## src/rtl/pic_pkg.sv

```systemverilog
// Shared OCW2 command codes, widths and priority helper for the PIC priority resolver.
package pic_pkg;

  localparam int unsigned IR_W  = 8;
  localparam int unsigned LVL_W = 3;

  // OCW2 command field {R,SL,EOI}
  localparam logic [2:0] OCW2_ROT_AEOI_CLR = 3'b000;
  localparam logic [2:0] OCW2_NSEOI        = 3'b001;
  localparam logic [2:0] OCW2_SEOI         = 3'b011;
  localparam logic [2:0] OCW2_ROT_AEOI_SET = 3'b100;
  localparam logic [2:0] OCW2_ROT_NSEOI    = 3'b101;
  localparam logic [2:0] OCW2_SET_PRI      = 3'b110;
  localparam logic [2:0] OCW2_ROT_SEOI     = 3'b111;

  localparam logic [2:0] LOWEST_RESET = 3'd7;

  // Priority rank of a level relative to the current lowest; 0 is highest.
  function automatic logic [2:0] pri_of(input logic [2:0] level, input logic [2:0] lowest);
    return 3'(level - lowest - 3'd1);
  endfunction

endpackage

```

## src/rtl/pic_priority_encoder.sv

```systemverilog
// Rotating priority encoder: picks the highest-priority set bit of req given the lowest level.
module pic_priority_encoder
  import pic_pkg::*;
(
  input  logic [IR_W-1:0]  req,
  input  logic [LVL_W-1:0] lowest,
  output logic             valid,
  output logic [LVL_W-1:0] level
);

  logic [LVL_W-1:0] idx;

  // Scan from lowest priority upward so the highest-priority hit is written last.
  always_comb begin
    valid = 1'b0;
    level = '0;
    idx   = '0;
    for (int i = int'(IR_W) - 1; i >= 0; i--) begin
      idx = LVL_W'(lowest + LVL_W'(i) + LVL_W'(1));
      if (req[idx]) begin
        valid = 1'b1;
        level = idx;
      end
    end
  end

endmodule

```

## src/rtl/pic_priority_resolver.sv

```systemverilog
// IRR/ISR and fully nested priority resolution stage of the 8259A PIC.
// Define PIC_ROTATE_EN to add the rotating-priority register and rotate-in-AEOI flag.
module pic_priority_resolver
  import pic_pkg::*;
#(
  parameter int unsigned NUM_IR = 8
) (
  input  logic              clk,
  input  logic              rst_n,
  input  logic [NUM_IR-1:0] IR,
  input  logic [NUM_IR-1:0] IMR,
  input  logic              LTIM,
  input  logic              AEOI,
  input  logic              ocw2_wr,
  input  logic [7:0]        OCW2,
  input  logic              first_ACK,
  input  logic              second_ACK,
  output logic              INT,
  output logic [2:0]        INT_VEC,
  output logic [NUM_IR-1:0] IRR,
  output logic [NUM_IR-1:0] ISR
);

  logic [NUM_IR-1:0] ir_q, ir_d;
  logic [NUM_IR-1:0] irr_q, irr_d;
  logic [NUM_IR-1:0] isr_q, isr_d;
  logic              int_q, int_d;
  logic [2:0]        int_vec_q, int_vec_d;
  logic              ack1_q, ack1_d;
  logic              ack2_q, ack2_d;
  logic [2:0]        lowest;

`ifdef PIC_ROTATE_EN
  logic [2:0] lowest_q, lowest_d;
  logic       rot_aeoi_q, rot_aeoi_d;
  assign lowest = lowest_q;
`else
  assign lowest = LOWEST_RESET;
`endif

  logic [NUM_IR-1:0] cand;
  logic              pend_valid, srv_valid;
  logic [2:0]        pend, srv;
  logic [2:0]        ocw2_cmd, ocw2_l;
  logic              first_rise, second_rise;
  logic              unused_ocw2;

  assign cand        = irr_q & ~IMR;
  assign ocw2_cmd    = OCW2[7:5];
  assign ocw2_l      = OCW2[2:0];
  assign unused_ocw2 = ^OCW2[4:3];
  assign first_rise  = first_ACK & ~ack1_q;
  assign second_rise = second_ACK & ~ack2_q;

  pic_priority_encoder u_pend_enc (
    .req    (cand),
    .lowest (lowest),
    .valid  (pend_valid),
    .level  (pend)
  );

  pic_priority_encoder u_srv_enc (
    .req    (isr_q),
    .lowest (lowest),
    .valid  (srv_valid),
    .level  (srv)
  );

  // Next-state: OCW2 clears first, then AEOI, then the ACK set so a same-cycle set wins.
  always_comb begin
    ir_d      = IR;
    ack1_d    = first_ACK;
    ack2_d    = second_ACK;
    irr_d     = LTIM ? IR : (irr_q | (IR & ~ir_q));
    isr_d     = isr_q;
    int_vec_d = int_vec_q;
    int_d     = pend_valid && (!srv_valid || (pri_of(pend, lowest) < pri_of(srv, lowest)));
`ifdef PIC_ROTATE_EN
    lowest_d   = lowest_q;
    rot_aeoi_d = rot_aeoi_q;
`endif

    if (ocw2_wr) begin
      case (ocw2_cmd)
        OCW2_NSEOI, OCW2_ROT_NSEOI: begin
          if (srv_valid) begin
            isr_d[srv] = 1'b0;
`ifdef PIC_ROTATE_EN
            if (ocw2_cmd == OCW2_ROT_NSEOI) lowest_d = srv;
`endif
          end
        end
        OCW2_SEOI, OCW2_ROT_SEOI: begin
          isr_d[ocw2_l] = 1'b0;
`ifdef PIC_ROTATE_EN
          if (ocw2_cmd == OCW2_ROT_SEOI) lowest_d = ocw2_l;
`endif
        end
`ifdef PIC_ROTATE_EN
        OCW2_SET_PRI:      lowest_d   = ocw2_l;
        OCW2_ROT_AEOI_SET: rot_aeoi_d = 1'b1;
        OCW2_ROT_AEOI_CLR: rot_aeoi_d = 1'b0;
`endif
        default: begin
        end
      endcase
    end

    if (second_rise && AEOI) begin
      isr_d[int_vec_q] = 1'b0;
`ifdef PIC_ROTATE_EN
      if (rot_aeoi_q) lowest_d = int_vec_q;
`endif
    end

    if (first_rise) begin
      int_d = 1'b0;
      if (pend_valid) begin
        int_vec_d   = pend;
        isr_d[pend] = 1'b1;
        if (!LTIM) irr_d[pend] = 1'b0;
      end else begin
        int_vec_d = 3'd7;
      end
    end
  end

  always_ff @(posedge clk or negedge rst_n) begin
    if (!rst_n) begin
      ir_q      <= '0;
      irr_q     <= '0;
      isr_q     <= '0;
      int_q     <= 1'b0;
      int_vec_q <= 3'd0;
      ack1_q    <= 1'b0;
      ack2_q    <= 1'b0;
    end else begin
      ir_q      <= ir_d;
      irr_q     <= irr_d;
      isr_q     <= isr_d;
      int_q     <= int_d;
      int_vec_q <= int_vec_d;
      ack1_q    <= ack1_d;
      ack2_q    <= ack2_d;
    end
  end

`ifdef PIC_ROTATE_EN
  always_ff @(posedge clk or negedge rst_n) begin
    if (!rst_n) begin
      lowest_q   <= LOWEST_RESET;
      rot_aeoi_q <= 1'b0;
    end else begin
      lowest_q   <= lowest_d;
      rot_aeoi_q <= rot_aeoi_d;
    end
  end
`endif

  assign INT     = int_q;
  assign INT_VEC = int_vec_q;
  assign IRR     = irr_q;
  assign ISR     = isr_q;

endmodule
```

## config.mk

```make
export PLATFORM = ihp-sg13g2
export DESIGN_NAME = pic_priority_resolver
export DESIGN_NICKNAME = d
export VERILOG_FILES = /design/src/rtl/pic_pkg.sv /design/src/rtl/pic_priority_encoder.sv /design/src/rtl/pic_priority_resolver.sv
export SDC_FILE = /design/constraint.sdc
export NUM_CORES = 1
export LEC_CHECK = 0
export BUFFER_PORTS_ARGS = -buffer_cell sg13g2_buf_2
export CORE_MARGIN = 22
export CORE_UTILIZATION = 48
export CTS_CLUSTER_DIAMETER = 120
export DETAILED_ROUTE_END_ITERATION = 16
export PLACE_DENSITY = 0.78
export SETUP_SLACK_MARGIN = 0.02
export SYNTH_ARGS = -nofsm -noshare
export SYNTH_HDL_FRONTEND = slang
export SYNTH_SLANG_ARGS = --single-unit
export TNS_END_PERCENT = 5
```

## constraint.sdc

```tcl
create_clock -name clk -period 1.1 [get_ports clk]
set_clock_uncertainty 0.1 [all_clocks]
set_input_delay 0.165 -clock clk [delete_from_list [all_inputs] [get_ports clk]]
set_output_delay 0.165 -clock clk [all_outputs]
set_load 0.03 [all_outputs]
```

==> insert_results.sql, run 1 <==
INSERT INTO impl_metrics (metric_group, metric, value, unit) VALUES
('logic_synthesis', 'synthesis.instances', '197', ''),
('global_routing', 'maximum_number_of_pins_on_one_net_before_global_route_repair', '9', ''),
('clocking', 'htreeDepth', '3', ''),
('power', 'power_frac_clock', '18.0', '%'),
('finish', 'areaGrowthSynthToFinish', '41.10', '%'),
('flow_run', 'cap_violations', '0', ''),
('drt', 'detail_route.vias_per_cell', '5.738', ''),
('timing', 'hold_viol_final', '0', ''),
('global_routing', 'antenna_found_initial', '0', ''),
('finish', 'filler_cell_count', '276', ''),
('power', 'power_frac_comb', '29.9', '%'),
('timing', 'worst_slew_margin_rel', '90.45', '%'),
('finish', 'final_layout_size_suffix_gt1_share', '28.97', '%'),
('clocking', 'clock_root_buffer', 'sg13g2_buf_4', ''),
('timing', 'period_minus_slack', '1.225', 'ns'),
('worst_hold_path', 'min-delay-path-class', 'primary input to flip-flop', ''),
('clocking', 'clkSlewWorstSetupHoldPaths', '0.04', 'ns'),
('drt', 'final_antenna_net_count', '0', ''),
('floorplan', 'rows', '20', ''),
('global_routing', 'grt_first_pass_wirelength', '11.61', 'mm'),
('global_routing', 'overflow', '0', ''),
('logic_synthesis', 'leading_cell_types_by_total_area_after_synthesis', 'sg13g2_dfrbpq_1 49%, sg13g2_o21ai_1 9.0%, sg13g2_nand2b_1 6.3%, sg13g2_nor2b_1 4.5%, sg13g2_a21oi_1 3.9%', ''),
('floorplan', 'fp.dieArea', '15190', 'um^2'),
('setup_path', 'critPathLaunchType', 'flip-flop', ''),
('timing', 'fmax', '816.0', 'MHz'),
('logic_synthesis', 'synth.cell_area', '3016', 'um^2'),
('clocking', 'clock_path_buffers', '2', ''),
('setup_path', 'worstPathRequired', '1.11', 'ns'),
('placed_design', 'numPortBuffers', '47', ''),
('finish', 'nets', '348', ''),
('placed_design', 'post-dp-hpwl', '5.819', 'mm'),
('timing', 'final.setup.worst_slack', '-0.1254', 'ns'),
('power', 'netSwitchingPower', '975.9', 'uW'),
('placed_design', 'dpl_worst_slack', '-0.1063', 'ns'),
('drt', 'routed_wire_length', '7.580', 'mm'),
('logic_synthesis', 'synth-seq-area-share', '48.74', '%'),
('floorplan', 'chipHeight', '123.3', 'um'),
('timing', 'layout_worst_path_cycle_share', '111.4', '%'),
('placed_design', 'routabilityCongestion', '0.5401', ''),
('clocking', 'cts_inserted_buffers', '9', ''),
('drt', 'detailed_route_drc_error_count', '0', ''),
('floorplan', 'pin_count', '51', ''),
('logic_synthesis', 'synth.cells.most_frequent', '30 x sg13g2_dfrbpq_1, 30 x sg13g2_o21ai_1, 21 x sg13g2_nand2b_1', ''),
('logic_synthesis', 'synth_ff_type', 'sg13g2_dfrbpq_1', ''),
('outcome', 'violations', 'setup timing', ''),
('floorplan', 'die_width', '123.3', 'um'),
('power', 'power_density', '817.3', 'nW/um^2'),
('timing', 'report.final.slew_viol_count', '0', ''),
('clocking', 'clk_latency', '0.22', 'ns'),
('logic_synthesis', 'ys_ff_latch', '30', ''),
('drt', 'drtIter0Drc', '104', ''),
('setup_path', 'worst-path-max-fanout', '4', ''),
('placed_design', 'placement.cell_area', '3801', 'um^2'),
('drt', 'firstDrtPassIters', '4', ''),
('logic_synthesis', 'syn_avg_cell_area', '15.31', 'um^2'),
('timing', 'worst_slew_pin_slew', '0.2395', 'ns'),
('setup_path', 'worst_setup_path_type', 'flip-flop to flip-flop', ''),
('setup_path', 'timing.critical_path.arrival', '1.23', 'ns'),
('timing', 'timing.final.setup_violations', '13', ''),
('logic_synthesis', 'cell_taking_the_most_area_after_synthesis', 'sg13g2_dfrbpq_1', ''),
('drt', 'routedWlPerCell', '23.61', 'um'),
('finish', 'num_antenna_cells', '0', ''),
('drt', 'num_vias', '1842', ''),
('timing', 'setup_total_negative_slack', '-0.8602', 'ns'),
('power', 'maximum_resistive_drop_on_vdd', '5147', 'uV'),
('floorplan', 'initial_cell_density_of_the_core', '50.67', '%'),
('setup_path', 'cp-end-kind', 'flip-flop', ''),
('outcome', 'outcome', 'complete, but fails checks', ''),
('clocking', 'cts_tree', 'done', ''),
('timing', 'grt_setup_unrepaired', 'true', ''),
('finish', 'final_design_area_no_fill', '4255', 'um^2');
routing by layer:
layer | routed length [um] | GRT usage (%) | up-vias
Metal5 | 0 | 0 | -
Metal4 | 266 | 0.2143 | 0
Metal3 | 3225 | 10.04 | 56
Metal2 | 4087 | 18.09 | 827
Metal1 | - | - | 959
sequential cells by signal (all words and copies together), names as in the netlist:
| register | count |
|---|---|
| INT | 1 |
| INT_VEC | 3 |
| ir_q | 8 |
| ack2_q | 1 |
| ISR | 8 |
| IRR | 8 |
| ack1_q | 1 |
timing repair:
action | in CTS | in global routing
gates resized for setup | 10 | 8
hold buffers | 10 | 0
setup buffers | 4 | 1
hold endpoints to repair | 10 | 0
endpoints found under the setup margin | 14 | 14
pin swaps | 11 | 4
final cells by class:
type                    count  area, um^2  area share, %
repair buffers            112        1003          23.58
clock inverters             2       10.89         0.2559
multi-input cells         155        1544          36.29
clock buffers              13       159.7          3.753
flip-flops and latches     30        1488          34.97
inverters                   9       48.99          1.151
final timing paths:
path,startpoint,endpoint,slack (ns),cells past startpoint
setup / recovery,IRR[0],IRR[4],-0.13,8
hold reg to reg,INT_VEC[0],INT_VEC[0],0.24,2
hold / removal,LTIM,IRR[7],0.06,3
max in group asynchronous,rst_n,ISR[1],0.51,2
min in group asynchronous,rst_n,IRR[2],0.10,1
setup reg to reg,IRR[0],IRR[4],-0.13,8
stage by stage:
step	utilization (%)	instances	hold slack, ns
6_report	71.49	321	0.06384
4_1_cts	70.76	320	0.05361
3_5_place_dp	63.87	291	0.1663
2_1_floorplan	-	197	0.09723
5_1_grt	71.49	321	0.04983
3_3_place_gp	63.87	291	0.1640
cell families after synthesis:
logic type / synth area share, %
AO/OA/AOI/OAI: 17.93
multiplexers: 0.6017
buffers and inverters: 2.888
flip-flops: 48.74
AND/OR/NAND/NOR: 29.85
worst max-delay path, cell delays in order, from the launching register on:
cell and delay [ns]:
sg13g2_dfrbpq_2 0.20, sg13g2_nor2b_2 0.16, sg13g2_nor3_2 0.07, sg13g2_a22oi_1 0.16, sg13g2_buf_1 0.12, sg13g2_buf_1 0.07, sg13g2_buf_1 0.06, sg13g2_a22oi_1 0.06
sg13g2_a21o_1 0.11
cell usage in the layout, fill, tap and decap left out, drive strengths merged:
master         n
nand3b         3
a21oi         13
and2           1
nor3           7
nor4           3
and3           2
a21o           5
o21ai         30
a22oi          4
buf          115
nand4          5
inv           11
dfrbpq        30
or2            4
a221oi         3
nand2         15
dlygate4sd3   10
nor2          15
nor2b         18
mux2           1
nand2b        21
nand3          5
power by group through the flow:
stage	registers (mW)	logic [mW]	clock network, mW
finish	1.81	1.04	0.626
detailed placement	1.81	0.966	0
CTS	1.81	1.02	0.628
floorplan	1.97	0.393	0
global route	1.83	1.14	0.671
global placement	1.81	0.949	0
No activity file was read; power rests on OpenSTA's default activity.
==> run 2: changes to the inputs <==
- BUFFER_PORTS_ARGS: -buffer_cell sg13g2_buf_2 -> not set
- CORE_UTILIZATION: 48 -> 60
- DONT_BUFFER_PORTS: not set -> 1
- PLACE_DENSITY: 0.78 -> 0.79
- SYNTH_HIERARCHICAL: not set -> 1
==> run 2 against run 1 <==
  * The run ends with hold timing, setup timing unresolved
  * Critical endpoint unchanged
  * Register-to-register slack lost 0.73 ns
  * Largest power group is now combinational cells
  * Non-clock buffer count increased by 38
  * Critical path depth grew 4
  * Global-route usage increased by 4.0 points
==> insert_results.sql, run 2 <==
INSERT INTO impl_metrics (metric_group, metric, value, unit) VALUES
('outcome', 'outcome', 'complete, but fails checks', ''),
('outcome', 'violations', 'hold timing, setup timing', ''),
('flow_run', 'cap_violations', '0', ''),
('setup_path', 'worstPathRequired', '1.10', 'ns'),
('timing', 'period_minus_slack', '1.960', 'ns'),
('timing', 'pins_over_their_fanout_limit', '0', ''),
('floorplan', 'initial_cell_density_of_the_core', '60.62', '%'),
('global_routing', 'maximum_number_of_pins_on_one_net_before_global_route_repair', '31', ''),
('setup_path', 'timing.critical_path.arrival', '1.96', 'ns'),
('finish', 'final_util', '70.93', '%'),
('timing', 'timing.final.setup_violations', '20', ''),
('setup_path', 'worst_setup_path_type', 'flip-flop to flip-flop', ''),
('finish', 'areaGrowthSynthToFinish', '17.01', '%'),
('setup_path', 'cp-end-kind', 'flip-flop', ''),
('clocking', 'clock_path_buffers', '2', ''),
('clocking', 'cts_inserted_buffers', '9', ''),
('finish', 'mostFrequentLayoutCell', 'sg13g2_buf_1', ''),
('drt', 'drtIter0Drc', '667', ''),
('clocking', 'clk_latency', '0.22', 'ns'),
('placed_design', 'post-dp-hpwl', '12.82', 'mm'),
('drt', 'detailed_route_drc_error_count', '0', ''),
('power', 'p_int', '3.767', 'mW'),
('drt', 'metal3RoutedLength', '7.601', 'mm'),
('global_routing', 'overflow', '0', ''),
('floorplan', 'rows', '28', ''),
('logic_synthesis', 'synth.cell_area', '6837', 'um^2'),
('logic_synthesis', 'yosys.cell_count.top_type', 'sg13g2_nor2_1', ''),
('clocking', 'clkSlewWorstSetupHoldPaths', '0.04', 'ns'),
('drt', 'routed_wire_length', '19.98', 'mm'),
('logic_synthesis', 'syn_avg_cell_area', '14.18', 'um^2'),
('timing', 'hold_viol_final', '1', ''),
('setup_path', 'worst-path-max-fanout', '4', ''),
('logic_synthesis', 'fraction_of_synthesized_area_in_multiplexers', '19.96', '%'),
('placed_design', 'routabilityCongestion', '0.5397', ''),
('power', 'power_frac_clock', '10.6', '%'),
('timing', 'layout_worst_path_cycle_share', '178.2', '%'),
('floorplan', 'fp.dieArea', '22720', 'um^2'),
('drt', 'wirelength_metal2', '9.188', 'mm'),
('global_routing', 'grt_pass1_vias', '4213', ''),
('clocking', 'htreeDepth', '3', ''),
('drt', 'metal4_wirelength', '3.052', 'mm'),
('timing', 'fmax', '510.2', 'MHz'),
('drt', 'num_vias', '4789', ''),
('power', 'power_density', '797.8', 'nW/um^2'),
('global_routing', 'groute.usage.overall', '10.86', '%'),
('logic_synthesis', 'synth_top_cell_area_share', '21.50', '%'),
('drt', 'detail_route.vias_per_cell', '7.626', ''),
('finish', 'num_antenna_cells', '0', ''),
('floorplan', 'die_width', '150.7', 'um'),
('drt', 'final_antenna_net_count', '0', ''),
('drt', 'firstDrtPassIters', '5', ''),
('logic_synthesis', 'synth_ff_type', 'sg13g2_dfrbpq_1', ''),
('drt', 'routedWlPerCell', '31.81', 'um'),
('logic_synthesis', 'synth_comb_area_leader', 'simple AND/OR/NAND/NOR gates', ''),
('finish', 'final_layout_size_suffix_gt1_share', '11.31', '%'),
('clocking', 'clock_root_buffer', 'sg13g2_buf_4', ''),
('power', 'netSwitchingPower', '2.615', 'mW'),
('logic_synthesis', 'leading_cell_types_by_total_area_after_synthesis', 'sg13g2_dfrbpq_1 21%, sg13g2_mux4_1 12%, sg13g2_mux2_1 7.7%, sg13g2_o21ai_1 5.2%, sg13g2_nor2_1 5.1%', ''),
('clocking', 'cts_num_sinks', '30', ''),
('setup_path', 'critPathLaunchType', 'flip-flop', ''),
('floorplan', 'pin_count', '51', ''),
('logic_synthesis', 'synthesis.instances', '482', ''),
('logic_synthesis', 'post_synth_and_or_nand_nor_area_fraction', '27.23', '%'),
('logic_synthesis', 'ys_warn_count', '5', ''),
('logic_synthesis', 'cell_taking_the_most_area_after_synthesis', 'sg13g2_dfrbpq_1', ''),
('global_routing', 'antenna_found_initial', '0', ''),
('timing', 'worst_slew_margin_rel', '88.01', '%'),
('logic_synthesis', 'synthXorXnorAreaFrac', '0.8493', '%'),
('logic_synthesis', 'synth-seq-area-share', '21.50', '%'),
('timing', 'finalHoldWorstSlack', '-0.007274', 'ns'),
('timing', 'report.final.slew_viol_count', '0', ''),
('floorplan', 'chipHeight', '150.7', 'um'),
('placed_design', 'dpl_worst_slack', '-0.7773', 'ns'),
('floorplan', 'core-area', '11280', 'um^2'),
('timing', 'worst_slew_pin_slew', '0.3006', 'ns'),
('finish', 'nets', '654', ''),
('floorplan', 'tapCellCount', '0', ''),
('logic_synthesis', 'ys_ff_latch', '30', ''),
('power', 'power.share.switching', '40.98', '%'),
('timing', 'final.setup.worst_slack', '-0.8601', 'ns'),
('power', 'maximum_resistive_drop_on_vdd', '17110', 'uV'),
('clocking', 'cts_tree', 'done', ''),
('finish', 'most-common-layout-cells', '112 x sg13g2_buf_1, 46 x sg13g2_nor2_1, 39 x sg13g2_o21ai_1, 31 x sg13g2_a21oi_1, 29 x sg13g2_mux2_1', ''),
('timing', 'grt_setup_unrepaired', 'true', ''),
('power', 'power_frac_comb', '59.6', '%'),
('logic_synthesis', 'synth_compound_area_share', '20.59', '%'),
('power', 'power.static_leakage', '264.1', 'nW'),
('worst_hold_path', 'min-delay-path-class', 'primary input to flip-flop', ''),
('placed_design', 'numPortBuffers', '0', ''),
('logic_synthesis', 'synth.cells.most_frequent', '48 x sg13g2_nor2_1, 39 x sg13g2_o21ai_1, 34 x sg13g2_a21oi_1', ''),
('global_routing', 'grt_first_pass_wirelength', '28.04', 'mm'),
('logic_synthesis', 'synth_cell_type_count', '35', ''),
('power', 'seq_power_share', '29.9', '%');
## run 2: cell types whose count changed after synthesis, sizes merged, moves of 12 or more
| cell | previous run | this run |
|---|---|---|
| inv | 9 | 23 |
| a22oi | 4 | 19 |
| nor2b | 18 | 30 |
| a21o | 5 | 23 |
| buf | 3 | 37 |
| a21oi | 13 | 34 |
| nor2 | 15 | 48 |
| mux2 | 1 | 29 |
| mux4 | 0 | 22 |
| a221oi | 3 | 17 |
## run 2: power groups by stage
stage / combinational (mW) / sequential (mW) / clock (mW)
3_5_place_dp: 3.34 / 1.90 / 0
2_1_floorplan: 2.08 / 2.14 / 0
6_report: 3.80 / 1.91 / 0.674
5_1_grt: 4.08 / 1.92 / 0.712
3_3_place_gp: 3.26 / 1.90 / 0
4_1_cts: 3.49 / 1.89 / 0.630
## run 2: stage by stage
stage	cell area [um^2]	setup TNS (ns)	instances	total power, mW
2_1_floorplan	7038	-14.09	499	4.216
3_3_place_gp	7388	-12.24	585	5.158
3_5_place_dp	7388	-13.15	585	5.246
4_1_cts	7867	-17.92	620	6.015
5_1_grt	8000	-17.49	628	6.710
6_report	8000	-15.85	628	6.382
## run 2: worst paths after layout
| check | endpoint | slack [ns] | cells after the start | from |
|---|---|---|---|---|
| max | IRR[4] | -0.86 | 12 | IRR[0] |
| min | IRR[0] | -0.007 | 1 | LTIM |
| max reg2reg | IRR[4] | -0.86 | 12 | IRR[0] |
| min reg2reg | INT_VEC[0] | 0.31 | 2 | INT_VEC[0] |
| max in group asynchronous | ISR[2] | 0.05 | 3 | rst_n |
| min in group asynchronous | IRR[7] | 0.51 | 2 | rst_n |
## run 2: worst max-delay path, cell delays in order, from the launching register on
cell and delay [ns]:
sg13g2_dfrbpq_1 0.21, sg13g2_nor2b_2 0.11, sg13g2_mux4_1 0.20, sg13g2_mux2_1 0.17
sg13g2_a21o_1 0.13, sg13g2_o21ai_1 0.09, sg13g2_o21ai_1 0.12, sg13g2_buf_1 0.12
sg13g2_nand3b_1 0.14, sg13g2_nor3_1 0.12, sg13g2_buf_2 0.13, sg13g2_a21oi_1 0.05
sg13g2_a21o_1 0.14
## run 2: logic make-up (layout without fill, tap and decap cells)
family	Yosys count	after routing
AND/OR/NAND/NOR	204	204
buffers and inverters	60	189
XOR/XNOR	4	4
other	1	18
AO/OA/AOI/OAI	132	132
flip-flops	30	30
multiplexers	51	51
## run 2: area by class of cell
cell class              instances  area, um^2
multi-input cells             391        4797
tie cells                      18       130.6
repair buffers                150        1290
clock buffers                  14       166.9
inverters                      23       125.2
fillers                       488        3279
clock inverters                 2       10.89
flip-flops and latches         30        1479
## run 2: timing repair
item | CTS | global route
setup buffers | 8 | 2
resized for setup | 18 | 15
hold buffers | 11 | 1
setup endpoints to repair | 21 | 32
pin swaps | 13 | 5
endpoints found under the hold margin | 48 | 7
## run 2: routing by layer
| layer | share of wire [%] | vias to the layer above | track usage, % |
|---|---|---|---|
| Metal1 | - | 2086 | - |
| Metal2 | 46 | 2204 | 28.98 |
| Metal3 | 38 | 481 | 14.71 |
| Metal5 | 0.68 | - | 0 |
| Metal4 | 15 | 18 | 1.822 |
